==> config.mk <==
export PLATFORM = ihp-sg13g2
export DESIGN_NAME = iir_order2_seq
export DESIGN_NICKNAME = d
export VERILOG_FILES = /design/src/rtl/iir_order2_seq.sv
export SDC_FILE = /design/constraint.sdc
export NUM_CORES = 1
export LEC_CHECK = 0
export BUFFER_PORTS_ARGS = -buffer_cell sg13g2_buf_2
export CAP_MARGIN = 25
export CORE_MARGIN = 22
export CORE_UTILIZATION = 60
export DETAILED_ROUTE_END_ITERATION = 10
export PLACE_DENSITY = 0.86
export RECOVER_POWER = 50
export SYNTH_ARGS = -nofsm -noshare
export SYNTH_HDL_FRONTEND = slang
export SYNTH_SLANG_ARGS = --single-unit
==> constraint.sdc <==
create_clock -name i_clk -period 3 [get_ports i_clk]
set_clock_uncertainty 0.15 [all_clocks]
set_input_delay 0.6 -clock i_clk [delete_from_list [all_inputs] [get_ports i_clk]]
set_output_delay 0.6 -clock i_clk [all_outputs]
set_load 0.01 [all_outputs]
==> src/rtl/iir_order2_seq.sv <==
// Sequencing and state wrapper around a combinational biquad core: channel-multiplexed
// sample stream in, per-channel x/y history, shadow/active coefficient banks, result stream out.
module iir_order2_seq #(
    parameter int DWIDTH = 16,
    parameter int CWIDTH = 24,
    parameter int NCH    = 4
) (
    input  logic                        i_clk,
    input  logic                        i_rst,
    input  logic                        i_coef_we,
    input  logic [2:0]                  i_coef_addr,
    input  logic signed [CWIDTH-1:0]    i_coef_wdata,
    input  logic                        i_coef_commit,
    input  logic                        i_hist_clr,
    input  logic                        i_in_valid,
    output logic                        o_in_ready,
    input  logic [$clog2(NCH)-1:0]      i_in_ch,
    input  logic signed [DWIDTH-1:0]    i_in_data,
    output logic                        o_out_valid,
    input  logic                        i_out_ready,
    output logic [$clog2(NCH)-1:0]      o_out_ch,
    output logic signed [DWIDTH-1:0]    o_out_data,
    output logic signed [DWIDTH-1:0]    o_core_x0,
    output logic signed [DWIDTH-1:0]    o_core_x1,
    output logic signed [DWIDTH-1:0]    o_core_x2,
    output logic signed [DWIDTH-1:0]    o_core_y1,
    output logic signed [DWIDTH-1:0]    o_core_y2,
    output logic signed [CWIDTH-1:0]    o_core_b0,
    output logic signed [CWIDTH-1:0]    o_core_b1,
    output logic signed [CWIDTH-1:0]    o_core_b2,
    output logic signed [CWIDTH-1:0]    o_core_a1,
    output logic signed [CWIDTH-1:0]    o_core_a2,
    input  logic signed [DWIDTH-1:0]    i_core_y0
);

    localparam int CHW = $clog2(NCH);

    typedef enum logic [1:0] {S_IDLE, S_CALC, S_OUT} state_t;

    state_t r_state, w_state_nxt;

    logic w_accept, w_capture, w_release, w_do_commit, w_do_clr, w_in_ready;
    logic r_commit_pend, r_clr_pend, r_vld_p1;

    logic signed [DWIDTH-1:0] r_x0_p0;
    logic [CHW-1:0]           r_ch_p0;
    logic signed [DWIDTH-1:0] r_out_data_p1;
    logic [CHW-1:0]           r_out_ch_p1;
    logic signed [DWIDTH-1:0] r_cx0, r_cx1, r_cx2, r_cy1, r_cy2;

    logic signed [DWIDTH-1:0] r_hx1 [NCH];
    logic signed [DWIDTH-1:0] r_hx2 [NCH];
    logic signed [DWIDTH-1:0] r_hy1 [NCH];
    logic signed [DWIDTH-1:0] r_hy2 [NCH];

    logic signed [CWIDTH-1:0] r_sb0, r_sb1, r_sb2, r_sa1, r_sa2;
    logic signed [CWIDTH-1:0] r_ab0, r_ab1, r_ab2, r_aa1, r_aa2;

    always_ff @(posedge i_clk) begin
        if (i_rst) r_state <= S_IDLE;
        else       r_state <= w_state_nxt;
    end

    // Pending commit/clear are serviced in IDLE, blocking intake for that one cycle.
    always_comb begin
        w_state_nxt = r_state;
        w_accept    = 1'b0;
        w_capture   = 1'b0;
        w_release   = 1'b0;
        w_do_commit = 1'b0;
        w_do_clr    = 1'b0;
        w_in_ready  = 1'b0;
        case (r_state)
            S_IDLE: begin
                w_do_commit = r_commit_pend;
                w_do_clr    = r_clr_pend;
                w_in_ready  = !r_commit_pend && !r_clr_pend;
                if (i_in_valid && w_in_ready) begin
                    w_accept    = 1'b1;
                    w_state_nxt = S_CALC;
                end
            end
            S_CALC: begin
                w_capture   = 1'b1;
                w_state_nxt = S_OUT;
            end
            S_OUT: begin
                if (i_out_ready) begin
                    w_release   = 1'b1;
                    w_state_nxt = S_IDLE;
                end
            end
            default: w_state_nxt = S_IDLE;
        endcase
    end

    always_ff @(posedge i_clk) begin
        if (i_rst) begin
            r_commit_pend <= 1'b0;
            r_clr_pend    <= 1'b0;
            r_vld_p1      <= 1'b0;
        end else begin
            r_commit_pend <= i_coef_commit || (r_commit_pend && !w_do_commit);
            r_clr_pend    <= i_hist_clr || (r_clr_pend && !w_do_clr);
            if (w_capture)      r_vld_p1 <= 1'b1;
            else if (w_release) r_vld_p1 <= 1'b0;
        end
    end

    // Copy uses the pre-write shadow value when a write coincides with it.
    always_ff @(posedge i_clk) begin
        if (i_rst) begin
            r_sb0 <= '0; r_sb1 <= '0; r_sb2 <= '0; r_sa1 <= '0; r_sa2 <= '0;
            r_ab0 <= '0; r_ab1 <= '0; r_ab2 <= '0; r_aa1 <= '0; r_aa2 <= '0;
        end else begin
            if (i_coef_we) begin
                case (i_coef_addr)
                    3'd0:    r_sb0 <= i_coef_wdata;
                    3'd1:    r_sb1 <= i_coef_wdata;
                    3'd2:    r_sb2 <= i_coef_wdata;
                    3'd3:    r_sa1 <= i_coef_wdata;
                    3'd4:    r_sa2 <= i_coef_wdata;
                    default: ;
                endcase
            end
            if (w_do_commit) begin
                r_ab0 <= r_sb0; r_ab1 <= r_sb1; r_ab2 <= r_sb2;
                r_aa1 <= r_sa1; r_aa2 <= r_sa2;
            end
        end
    end

    // Accept stage (p0): latch sample and present channel history to the core.
    always_ff @(posedge i_clk) begin
        if (i_rst) begin
            r_x0_p0 <= '0;
            r_ch_p0 <= '0;
            r_cx0   <= '0; r_cx1 <= '0; r_cx2 <= '0; r_cy1 <= '0; r_cy2 <= '0;
        end else if (w_accept) begin
            r_x0_p0 <= i_in_data;
            r_ch_p0 <= i_in_ch;
            r_cx0   <= i_in_data;
            r_cx1   <= r_hx1[i_in_ch];
            r_cx2   <= r_hx2[i_in_ch];
            r_cy1   <= r_hy1[i_in_ch];
            r_cy2   <= r_hy2[i_in_ch];
        end
    end

    // Result stage (p1): capture core output and hold it until the handshake.
    always_ff @(posedge i_clk) begin
        if (i_rst) begin
            r_out_data_p1 <= '0;
            r_out_ch_p1   <= '0;
        end else if (w_capture) begin
            r_out_data_p1 <= i_core_y0;
            r_out_ch_p1   <= r_ch_p0;
        end
    end

    always_ff @(posedge i_clk) begin
        if (i_rst || w_do_clr) begin
            for (int i = 0; i < NCH; i++) begin
                r_hx1[i] <= '0; r_hx2[i] <= '0; r_hy1[i] <= '0; r_hy2[i] <= '0;
            end
        end else if (w_capture) begin
            r_hx2[r_ch_p0] <= r_hx1[r_ch_p0];
            r_hx1[r_ch_p0] <= r_x0_p0;
            r_hy2[r_ch_p0] <= r_hy1[r_ch_p0];
            r_hy1[r_ch_p0] <= i_core_y0;
        end
    end

    assign o_in_ready  = w_in_ready;
    assign o_out_valid = r_vld_p1;
    assign o_out_ch    = r_out_ch_p1;
    assign o_out_data  = r_out_data_p1;
    assign o_core_x0   = r_cx0;
    assign o_core_x1   = r_cx1;
    assign o_core_x2   = r_cx2;
    assign o_core_y1   = r_cy1;
    assign o_core_y2   = r_cy2;
    assign o_core_b0   = r_ab0;
    assign o_core_b1   = r_ab1;
    assign o_core_b2   = r_ab2;
    assign o_core_a1   = r_aa1;
    assign o_core_a2   = r_aa2;

endmodule

# Word level (Yosys, flattened, before mapping)
# Memories as Yosys holds them, arrays and structs flattened. A register that Yosys moved wholly into a read port is not among the register bits.
# Cells that the tools add are included.
[word_totals]
ff_bits = 281
ramBits = 256
inputBits = 68
out_inout_bits = 220
wordCells = 88
memories = 4
[memory_table]
columns = ["memory", "words", "width", "read_ports", "rd_clocked_by_memory_dff", "wr", "line", "text"]
rows = [
  ["r_hx1", 4, 16, 2, 2, 4, "51", "logic signed [DWIDTH-1:0] r_hx1 [NCH];"],
  ["r_hx2", 4, 16, 1, 1, 4, "52", "logic signed [DWIDTH-1:0] r_hx2 [NCH];"],
  ["r_hy1", 4, 16, 2, 2, 4, "53", "logic signed [DWIDTH-1:0] r_hy1 [NCH];"],
  ["r_hy2", 4, 16, 1, 1, 4, "54", "logic signed [DWIDTH-1:0] r_hy2 [NCH];"],
]
[classes]
eq_ne = 8
muxes = 34
reduce_logical = 24
[ops]
columns = ["op", "count"]
rows = [
  ["$mux W16", 4],
  ["$reduce_or A16 Y1", 4],
  ["$mux W2", 10],
  ["$mux W1", 19],
  ["$reduce_and A2 Y1", 6],
  ["$eq A3 B2 Y1 const B", 2],
  ["$pmux W2 S3", 1],
  ["$logic_and A1 B1 Y1", 4],
  ["$logic_not A1 Y1", 4],
  ["$ne A2 B2 Y1 const B", 2],
  ["$eq A3 B1 Y1 const B", 1],
  ["$eq A3 B3 Y1 const B", 1],
  ["$logic_not A3 Y1", 1],
  ["$logic_or A1 B1 Y1", 3],
  ["$eq A2 B1 Y1 const B", 1],
  ["$eq A2 B2 Y1 const B", 1],
  ["$logic_not A2 Y1", 1],
  ["$reduce_bool A2 Y1", 1],
]

# Depth between registers and ports, before layout
# Gate-level depths: netlist (run 1).
[depth]
word_depth = 7
ltp_mapped = 8

# Least setup slack after synthesis (run 1)
# OpenSTA, ideal clock, no wires.
[synth_path]
kind = "input to register"
start = "input port i_in_ch[0]"
end = "register r_cx1[0], in the netlist o_core_x1[0], read port of r_hx1"
setup_time_ps = 121
arrival_ps = 1253
setup_slack_ps = 1475
path_stages = 6
path_buffers = 3
cell_sequence = "buf_2 -> buf_8 -> buf_4 -> mux4_1 -> nand4_1 -> o21ai_1"
[synth_rtl]
columns = ["element", "line", "text"]
rows = [
  ["from (decl)", "17", "input logic [$clog2(NCH)-1:0] i_in_ch,"],
  ["to (decl)", "49", "logic signed [DWIDTH-1:0] r_cx0, r_cx1, r_cx2, r_cy1, r_cy2;"],
]

# Worst setup path after layout (run 1)
[layout_path]
start = "register r_commit_pend"
end = "output port o_in_ready"
[layout_via]
elab_chain_cells = 3
[layout_lines]
columns = ["element", "line", "text"]
rows = [
  ["from (decl)", "43", "logic r_commit_pend, r_clr_pend, r_vld_p1;"],
  ["from (signal assigned)", "103", "r_commit_pend <= i_coef_commit || (r_commit_pend && !w_do_commit);"],
  ["$logic_not A1 Y1", "77", "w_in_ready = !r_commit_pend && !r_clr_pend;"],
  ["$logic_and A1 B1 Y1", "77", ""],
  ["$mux W1", "73", "case (r_state)"],
  ["to (decl)", "16", "output logic o_in_ready,"],
]
# Every way passes these cells.

==> results.tsv, run 1 <==
stage	metric	value	unit
status	status	complete, but fails checks	
status	failing checks	fanout limit	
timing	Total Negative Setup Slacks	0	ns
timing	Max Freq	0.475	GHz
power	P per Cell Area	302	nW/um^2
floorplanning	Die Wd	343	microns
synth	Main synth FF type	dfrbpq_1	
synth	Synth Instances	2646	
critical_path	WP data required	2.25	ns
clock_tree	clock sinks	603	
clock_tree	clock slew at reported path FFs	0.02	ns
floorplanning	effective utilization at floorplan	0.602	
timing	Final Cycle Share	0.701	
synth	top cell type's share of synthesized area	0.549	
clock_tree	CTS Hold Bufs	0	
clock_tree	CTS Buf Count	93	
synth	simple-gate share of the synthesized area	0.129	
critical_path	crit-path cells	or4_1, inv_1, buf_2	
clock_tree	# Post-CTS Setup Buffers	0	
layout	Final nets	3786	
place	Placer Congestion	0.590	
routing	Routed Antenna Nets	0	
critical_path	CP arrival	1.35	ns
floorplanning	Tap Count	0	
critical_path	Setup crit start kind	register	
critical_path	CP endpoint kind	output pin	
synth	Synth Register Bits	603	
global_routing	vias in the first global route	24700	
layout	ant diodes	0	
layout	commonest non-fill, non-tap cell in the layout	buf_1	
power	Lkg Pwr	2010	nW
global_routing	initial antenna violation count	0	
floorplanning	IO Count	288	
clock_tree	post-CTS resize count	0	
global_routing	grt ovf	0	
clock_tree	CTS max path bufs	3	
layout	design area	63800	sq um
critical_path	critical path's top delay family	buffers and inverters	
routing	First-pass DRT Iterations	5	
clock_tree	CTS tree	built	
timing	pins over their fanout limit	1	
synth	Yosys cell types	29	
synth	XOR/XNOR Fraction of Synth Area	0	
power	VDD IR-drop max	9.45	mV
synth	cells taking the most area after synthesis	dfrbpq_1, mux4_1, a21o_1, o21ai_1, and4_1	
global_routing	first-pass GRT wire length	185	mm
power	Power, Total	19.2	mW
synth	Yosys Warn Count	1	
clock_tree	Clock Latency Late Sink	0.33	ns
layout	synth-to-layout area growth	18.6	%
place	dpl cells	3623	
clock_tree	CTS root buf	buf_16	
floorplanning	die area	118000	sq um
synth	leading area contributor after synthesis	dfrbpq_1	
timing	Tmin final	2.10	ns
global_routing	largest net degree at the start of global routing	17	
critical_path	slowest library cell on the worst path	or4_1	
timing	Final setup viols	0	
floorplanning	Die Span Y	343	microns
timing	Worst-Margin Slew	0.786	ns
synth	sequential share of the synthesized area	0.549	
timing	worst rel slew slack	0.686	
place	HPWL after detailed placement	95.0	mm
place	area of placed instances	59800	sq um
routing	DRT iter0 DRCs	2125	
floorplanning	row count	79	
synth	syn_area_per_cell	20.3	sq um
timing	endpoints failing hold	0	
routing	Post-Route WL	124	mm
timing	WHS	0.144	ns
clock_tree	H-tree levels	4	
synth	Syn Std Cell Area	53800	sq um
flow_run	Max Cap Viol	0	
floorplanning	core area	89300	sq um
layout	most frequent cells in the layout	buf_1, dfrbpq_1, tiehi	
routing	vias post-DR	25000	
routing	DR DRC count	0	
critical_path	Crit path buffers/inverters	2	
min_path	worst min path class	reg -> reg	
critical_path	Setup CP Type	reg -> out	
synth	mux share of post-synthesis cell area	0.0683	
synth	largest family of logic cells by synthesized area	compound AO/OA/AOI/OAI gates	
place	PortBufs	287	
global_routing	Total GRT Usage	0.133	
critical_path	Max stage delay on crit path	0.33	ns
critical_path	CP max FO	7	
routing	post-DR wirelength/cell	33.2	microns
layout	share of cells above drive strength 1	0.0465	
timing	Slew Viols, Final	0	
routing	routed vias/inst	6.71	
synth	compound-gate portion of the synthesized area	0.165	
timing	unrepaired setup endpoints after global routing	false	
layout	post-route insts no fill	3721	
[tightest hold or removal path, delay by kind of cell, from the launching register on]
family	cells	cell delay (ns)
AO/OA/AOI/OAI	1	0.05
buffers and inverters	1	0.03
flip-flops	1	0.17
[report_power, final]
group / switching (mW) / internal, mW / total [mW]
registers: 0.0505 / 11.0 / 11.1
logic: 0.711 / 0.323 / 1.03
clock network: 2.41 / 4.74 / 7.15
[final cells by class]
class,count,area [sq um]
tie,603,4380
timing repair buffer,730,5430
inverter,104,566
multi-input combinational,1583,19400
clock buffer,98,4450
fill,3714,25500
sequential,603,29500
[cells in the mapped netlist (6+ instances only)]
cell type / n
dfrbpq_1: 603
a21o_1: 273
nand3_1: 210
and4_1: 192
buf_16: 6
buf_4: 46
inv_1: 103
a21oi_1: 262
buf_2: 142
nand4_1: 112
buf_1: 110
buf_8: 51
nor3_1: 82
o21ai_1: 325
mux4_1: 96
[cells by family after synthesis]
kind of cell	count (synthesis)
DFF	603
and+or+nand+nor	622
other	1
muxes	97
buffers and inverters	459
AOI/OAI and AO/OA	864
[worst paths after layout]
kind                                    start           end  slack, ns  cells past startpoint
worst max-delay path            r_commit_pend    o_in_ready       0.90                      3
worst min-delay path             o_core_y2[9]  o_core_y2[9]       0.14                      2
worst max register to register  r_commit_pend  o_core_x1[3]       0.95                      7
worst min register to register   o_core_y2[9]  o_core_y2[9]       0.14                      2
[registers in the layout, summed over array words and instances (netlist names), 24 cells and up, named ones only]
name and count:
o_core_b0 24, r_sa2 24, r_hy1 64, r_sa1 24, o_core_a2 24, r_hx2 64
r_hy2 64, r_hx1 64, r_sb1 24, o_core_a1 24, o_core_b1 24, o_core_b2 24
r_sb2 24, r_sb0 24
[routing by layer]
metal	vias to the layer above	routed length [microns]	GRT usage
Metal1	11900	-	-
Metal2	11800	62600	0.343
Metal3	1272	50700	0.192
Metal4	22	10100	0.0151
Metal5	-	146	0
[stage by stage]
step	worst slack, ns	util
floorplan	1.48	-
global placement	0.832	0.669
detailed placement	0.737	0.669
CTS	0.915	0.719
global route	0.738	0.714
finish	0.896	0.714
(Power assumes the default switching activity.)
==> run 2: changes to the inputs <==
--- a/config.mk
+++ b/config.mk
@@ -8,9 +8,9 @@
 export BUFFER_PORTS_ARGS = -buffer_cell sg13g2_buf_2
 export CAP_MARGIN = 25
 export CORE_MARGIN = 22
-export CORE_UTILIZATION = 60
+export CORE_UTILIZATION = 59
 export DETAILED_ROUTE_END_ITERATION = 10
-export PLACE_DENSITY = 0.86
+export PLACE_DENSITY = 0.85
 export RECOVER_POWER = 50
 export SYNTH_ARGS = -nofsm -noshare
 export SYNTH_HDL_FRONTEND = slang
==> constraint.sdc (replaced) <==
create_clock -name i_clk -period 2.1 [get_ports i_clk]
set_clock_uncertainty 0.15 [all_clocks]
set_input_delay 0.42 -clock i_clk [delete_from_list [all_inputs] [get_ports i_clk]]
set_output_delay 0.42 -clock i_clk [all_outputs]
set_load 0.01 [all_outputs]
==> run 2 against run 1 <==
Net effect:
- the flow still finishes with violations (fanout limit)
- via count rose by 0.56%
- largest power group unchanged
- wire length rose by 1.5%
- worst setup slack got worse by 0.70 ns
- sequential power rose by 42%
==> results.tsv, run 2 (synthesized netlist as in run 1, its figures left out) <==
stage	metric	value	unit	change
place	PortBufs	287		unchanged
floorplanning	die area	120000	sq um	+1.5%
layout	share of cells above drive strength 1	0.0562		+0.00973
critical_path	CP endpoint kind	register		
critical_path	cell count of the worst reg-to-reg path	6		-1
layout	Final nets	3836		+1.3%
power	Sw Ratio	0.165		+0.000414
timing	endpoints failing hold	0		unchanged
power	clock group share of total power	0.371		about the same
status	status	complete, but fails checks		
routing	post-DR wirelength/cell	33.3	microns	+0.17%
floorplanning	row count	79		unchanged
status	failing checks	fanout limit		
critical_path	Max stage delay on crit path	0.53	ns	+0.20 ns
place	Placer Congestion	0.558		-5.3%
layout	ant diodes	0		unchanged
power	P_int	23.0	mW	+43%
routing	DRT iter0 DRCs	1896		-11%
global_routing	vias in the first global route	24800		+0.58%
floorplanning	core area	90000	sq um	+0.80%
timing	Max Freq	0.525	GHz	
critical_path	WP data required	2.17	ns	-0.08 ns
timing	pins over their fanout limit	1		unchanged
clock_tree	clock sinks	603		unchanged
critical_path	Setup CP Type	reg -> reg		
timing	Tmin final	1.90	ns	
clock_tree	Clock Latency Late Sink	0.34	ns	about the same
routing	Routed Antenna Nets	0		unchanged
global_routing	first-pass GRT wire length	188	mm	+2.0%
layout	design area	64400	sq um	+0.89%
routing	DR DRC count	0		unchanged
floorplanning	Die Wd	346	microns	+0.74%
power	VDD IR-drop max	7.21	mV	-24%
timing	Worst-Margin Slew	0.612	ns	-0.174 ns
routing	Post-Route WL	125	mm	+1.5%
critical_path	Critical Path Stages	6		+3
place	HPWL after detailed placement	97.2	mm	+2.3%
floorplanning	effective utilization at floorplan	0.598		-0.00480
critical_path	most frequent CP cell	buf_1		
power	Lkg Pwr	2020	nW	+0.42%
critical_path	critical path's top delay family	compound AO/OA/AOI/OAI gates		
power	sequential fraction of design power	0.574		about the same
clock_tree	CTS max path bufs	3		unchanged
floorplanning	IO Count	288		unchanged
critical_path	Setup crit start kind	register		
timing	Slew Viols, Final	0		unchanged
critical_path	crit-path cells	buf_1, nor2b_2, a221oi_1, buf_2, buf_1, a21o_1		
routing	vias post-DR	25100		+0.56%
global_routing	Total GRT Usage	0.133		about the same
clock_tree	CTS root buf	buf_16		
global_routing	grt ovf	0		unchanged
layout	commonest non-fill, non-tap cell in the layout	buf_1		
timing	Total Negative Setup Slacks	0	ns	unchanged
clock_tree	# Post-CTS Setup Buffers	0		unchanged
layout	post-route insts no fill	3771		+1.3%
routing	First-pass DRT Iterations	5		unchanged
min_path	worst hold stages	3		+1
floorplanning	Tap Count	0		unchanged
floorplanning	Die Span Y	346	microns	+0.74%
timing	Final Cycle Share	0.907		
layout	synth-to-layout area growth	19.6	%	
critical_path	slowest library cell on the worst path	a221oi_1		
layout	most frequent cells in the layout	buf_1, dfrbpq_1, tiehi		
timing	worst rel slew slack	0.756		+0.0694
global_routing	largest net degree at the start of global routing	17		unchanged
place	dpl cells	3673		+1.4%
global_routing	initial antenna violation count	0		unchanged
timing	unrepaired setup endpoints after global routing	false		
power	P per Cell Area	428	nW/um^2	+42%
clock_tree	CTS Buf Count	93		unchanged
flow_run	Max Cap Viol	0		unchanged
clock_tree	CTS tree	built		
critical_path	Crit path buffers/inverters	3		+1
critical_path	CP arrival	1.97	ns	+0.62 ns
min_path	worst min path class	in -> reg		
routing	routed vias/inst	6.66		-0.77%
clock_tree	clock slew at reported path FFs	0.02	ns	about the same
timing	Final setup viols	0		unchanged
power	combinational share of power	0.055		about the same
clock_tree	H-tree levels	4		unchanged
power	net load switching power	4.55	mW	+43%
critical_path	CP max FO	6		-1
place	area of placed instances	60400	sq um	+1.0%
clock_tree	post-CTS resize count	0		unchanged
clock_tree	CTS Hold Bufs	0		unchanged
-- run 2: cell types whose count changed in the layout (fill, tap and decap cells not counted), moves of 2 or more --
cell	before	now
buf_2	74	97
buf_1	656	669
buf_4	0	8
buf_8	0	6
nor2b_1	5	3
nor2b_2	0	2
-- run 2: worst reg2reg max path, delay by kind of cell (launching register included) --
family,cells,stage delay (ns)
AOI/OAI and AO/OA,2,0.68
buffers and inverters,3,0.62
DFF,1,0.23
and+or+nand+nor,1,0.11
-- run 2: per-layer routing --
layer | up-vias | wire, microns | part of all wire | GRT usage
Metal3 | 1174 | 51600 | 0.41 | 0.194
Metal4 | 16 | 9310 | 0.074 | 0.0135
Metal5 | - | 79 | 0.00063 | 0
Metal2 | 11900 | 64500 | 0.51 | 0.341
Metal1 | 12000 | - | - | -
-- run 2: power by group through the flow --
stage	clock network [mW]	registers [mW]	logic, mW
2_1_floorplan	0	15.9	1.18
3_3_place_gp	0	15.9	1.42
3_5_place_dp	0	15.9	1.46
4_1_cts	10.2	15.8	1.48
5_1_grt	10.6	15.8	1.64
6_report	10.2	15.8	1.52
-- run 2: area by class of cell --
class,count,area (sq um)
multi-input cells,1583,19400
flip-flops and latches,603,29500
tie cells,603,4380
fillers,3810,25700
inverters,104,568
repair buffers,780,5990
clock buffers,98,4450
-- run 2: path summary, 6_finish.rpt --
check | from | to | slack, ns
max | r_state[1] | r_hx1[3][9] | 0.20
min | i_in_data[14] | o_core_x0[14] | 0.11
max reg2reg | r_state[1] | r_hx1[3][9] | 0.20
min reg2reg | o_core_y2[11] | o_core_y2[11] | 0.14
-- run 2: per-stage QoR --
| step | utilization | power (mW) | hold slack, ns | setup slack [ns] |
|---|---|---|---|---|
| after detailed placement | 0.671 | 17.4 | 0.141 | 0.245 |
| final | 0.715 | 27.5 | 0.107 | 0.195 |
| after CTS | 0.720 | 27.5 | 0.0688 | 0.116 |
| after global placement | 0.671 | 17.3 | 0.136 | 0.341 |
| after floorplan | - | 17.1 | 0.126 | 0.755 |
| after global routing | 0.715 | 28.1 | 0.0176 | 0.0588 |
==> run 3: changes to the inputs <==
--- a/config.mk
+++ b/config.mk
@@ -5,11 +5,12 @@
 export SDC_FILE = /design/constraint.sdc
 export NUM_CORES = 1
 export LEC_CHECK = 0
-export BUFFER_PORTS_ARGS = -buffer_cell sg13g2_buf_2
+export BUFFER_PORTS_ARGS = -buffer_cell sg13g2_buf_4
 export CAP_MARGIN = 25
 export CORE_MARGIN = 22
 export CORE_UTILIZATION = 59
 export DETAILED_ROUTE_END_ITERATION = 10
+export GPL_ROUTABILITY_DRIVEN = 0
 export PLACE_DENSITY = 0.85
 export RECOVER_POWER = 50
 export SYNTH_ARGS = -nofsm -noshare
==> run 3 against run 2 <==
Net effect:
- the run still ends with fanout limit unresolved
- utilization is 0.94 points higher
- global-route usage is 0.055 points lower
- combinational power about the same
- worst setup slack gained 0.096 ns
- clock power is essentially flat
- worst hold slack lost 0.0047 ns
- count of clock-buffer cells in the layout unchanged
- critical endpoint is now r_hx1[2][11]
- die area stayed put
==> results.tsv, run 3 (synthesized netlist as in run 1, its figures left out) <==
stage	metric	value	unit	change
floorplanning	core area	90000	sq um	unchanged
clock_tree	CTS Hold Bufs	0		unchanged
clock_tree	CTS root buf	buf_16		
routing	Metal3 wire length	51.1	mm	-0.91%
layout	Final nets	3823		-0.34%
place	PortBufs	287		unchanged
power	Lkg Pwr	1990	nW	-1.4%
routing	DR WL Metal4	9.33	mm	+0.14%
global_routing	first-pass GRT wire length	187	mm	-0.44%
timing	unrepaired setup endpoints after global routing	false		
critical_path	critical path's top delay family	buffers and inverters		
layout	share of cells above drive strength 1	0.0543		-0.00193
floorplanning	Tap Count	0		unchanged
status	failing checks	fanout limit		
routing	Routed Antenna Nets	0		unchanged
critical_path	CP endpoint kind	register		
routing	DRT iter0 DRCs	1932		+1.9%
timing	pins over their fanout limit	1		unchanged
clock_tree	Clock Latency Late Sink	0.34	ns	about the same
floorplanning	IO Count	288		unchanged
routing	First-pass DRT Iterations	5		unchanged
status	status	complete, but fails checks		
clock_tree	clock slew at reported path FFs	0.02	ns	about the same
clock_tree	CTS Buf Count	93		unchanged
timing	Final Cycle Share	0.861		-0.0458
routing	routed vias/inst	6.68		+0.29%
critical_path	Setup CP Type	reg -> reg		
routing	sum of routed wire segments on Metal2	64.3	mm	-0.30%
clock_tree	post-CTS resize count	0		unchanged
routing	DR DRC count	0		unchanged
clock_tree	clock sinks	603		unchanged
critical_path	CP max FO	8		+2
place	dpl cells	3660		-0.35%
global_routing	vias in the first global route	24900		+0.39%
layout	Final Core Density	0.724		+0.00937
floorplanning	row count	79		unchanged
floorplanning	Die Span Y	346	microns	unchanged
critical_path	crit-path cells	nor2b_1, buf_1, buf_1, buf_1, buf_1, and4_1, a21o_1		
global_routing	largest net degree at the start of global routing	17		unchanged
clock_tree	CTS max path bufs	3		unchanged
critical_path	Max stage delay on crit path	0.23	ns	-0.30 ns
timing	Final setup viols	0		unchanged
place	HPWL after detailed placement	97.9	mm	+0.78%
critical_path	Setup crit start kind	register		
layout	synth-to-layout area growth	21.2	%	
floorplanning	Die Wd	346	microns	unchanged
critical_path	WP data required	2.17	ns	about the same
global_routing	Total GRT Usage	0.132		-0.000546
timing	Worst-Margin Slew	0.373	ns	-0.239 ns
floorplanning	die area	120000	sq um	unchanged
critical_path	Crit path buffers/inverters	4		+1
timing	worst rel slew slack	0.851		+0.0953
timing	Slew Viols, Final	0		unchanged
critical_path	slowest library cell on the worst path	dfrbpq_1		
power	VDD IR-drop max	7.65	mV	+6.1%
global_routing	grt ovf	0		unchanged
layout	post-route insts no fill	3758		-0.34%
layout	most frequent cells in the layout	dfrbpq_1, tiehi, buf_1		
clock_tree	# Post-CTS Setup Buffers	0		unchanged
layout	ant diodes	0		unchanged
routing	Post-Route WL	125	mm	-0.23%
timing	endpoints failing hold	0		unchanged
floorplanning	effective utilization at floorplan	0.598		unchanged
critical_path	CP arrival	1.88	ns	-0.09 ns
timing	WHS	0.102	ns	-0.00469 ns
critical_path	most frequent CP cell	buf_1		
timing	Max Freq	0.553	GHz	+5.3%
timing	Tmin final	1.81	ns	-0.0961 ns
clock_tree	H-tree levels	4		unchanged
routing	vias post-DR	25100		-0.056%
min_path	worst min path class	in -> reg		
global_routing	initial antenna violation count	0		unchanged
clock_tree	CTS tree	built		
flow_run	Max Cap Viol	0		unchanged
timing	Total Negative Setup Slacks	0	ns	unchanged
routing	post-DR wirelength/cell	33.3	microns	+0.11%
power	P per Cell Area	423	nW/um^2	-1.2%
## run 3: through the flow
stage	total power [mW]	instance area [sq um]	setup WS [ns]
3_5_place_dp	17.4	61800	0.231
6_report	27.6	65200	0.292
4_1_cts	27.6	66300	0.236
3_3_place_gp	17.4	61800	0.271
5_1_grt	28.1	65200	0.187
2_1_floorplan	17.1	58200	0.755
## run 3: cell type report
class,instances,area [sq um]
sequential,603,29500
fill,3699,24800
inverter,104,568
clock buffer,98,4450
tie,603,4380
timing repair buffer,767,6830
multi-input combinational,1583,19400
## run 3: worst register-to-register path, stage delays in order, from the launching register on
cell      delay (ns)
dfrbpq_1        0.23
nor2b_1         0.21
buf_1           0.23
buf_1           0.20
buf_1           0.19
buf_1           0.21
and4_1          0.20
a21o_1          0.08
## run 3: power by group
part,internal (mW),total (mW),switching [mW]
Sequential,15.7,15.8,0.0721
Clock,6.77,10.2,3.45
Combinational,0.523,1.55,1.03
Total,23.0,27.6,4.55
## run 3: routing by layer
layer	part of all wire	track usage	vias to the layer above
Metal4	0.074	0.0148	32
Metal5	0.0035	0.00102	-
Metal1	-	-	12000
Metal2	0.51	0.340	11800
Metal3	0.41	0.191	1219
## run 3: path summary, 6_finish.rpt
check,from,to,slack (ns),cells after the start
worst min register to register,o_core_y2[4],o_core_y2[4],0.14,2
worst max register to register,r_ch_p0[1],r_hx1[2][11],0.29,7
worst max-delay path,r_ch_p0[1],r_hx1[2][11],0.29,7
worst min-delay path,i_hist_clr,r_clr_pend,0.10,3
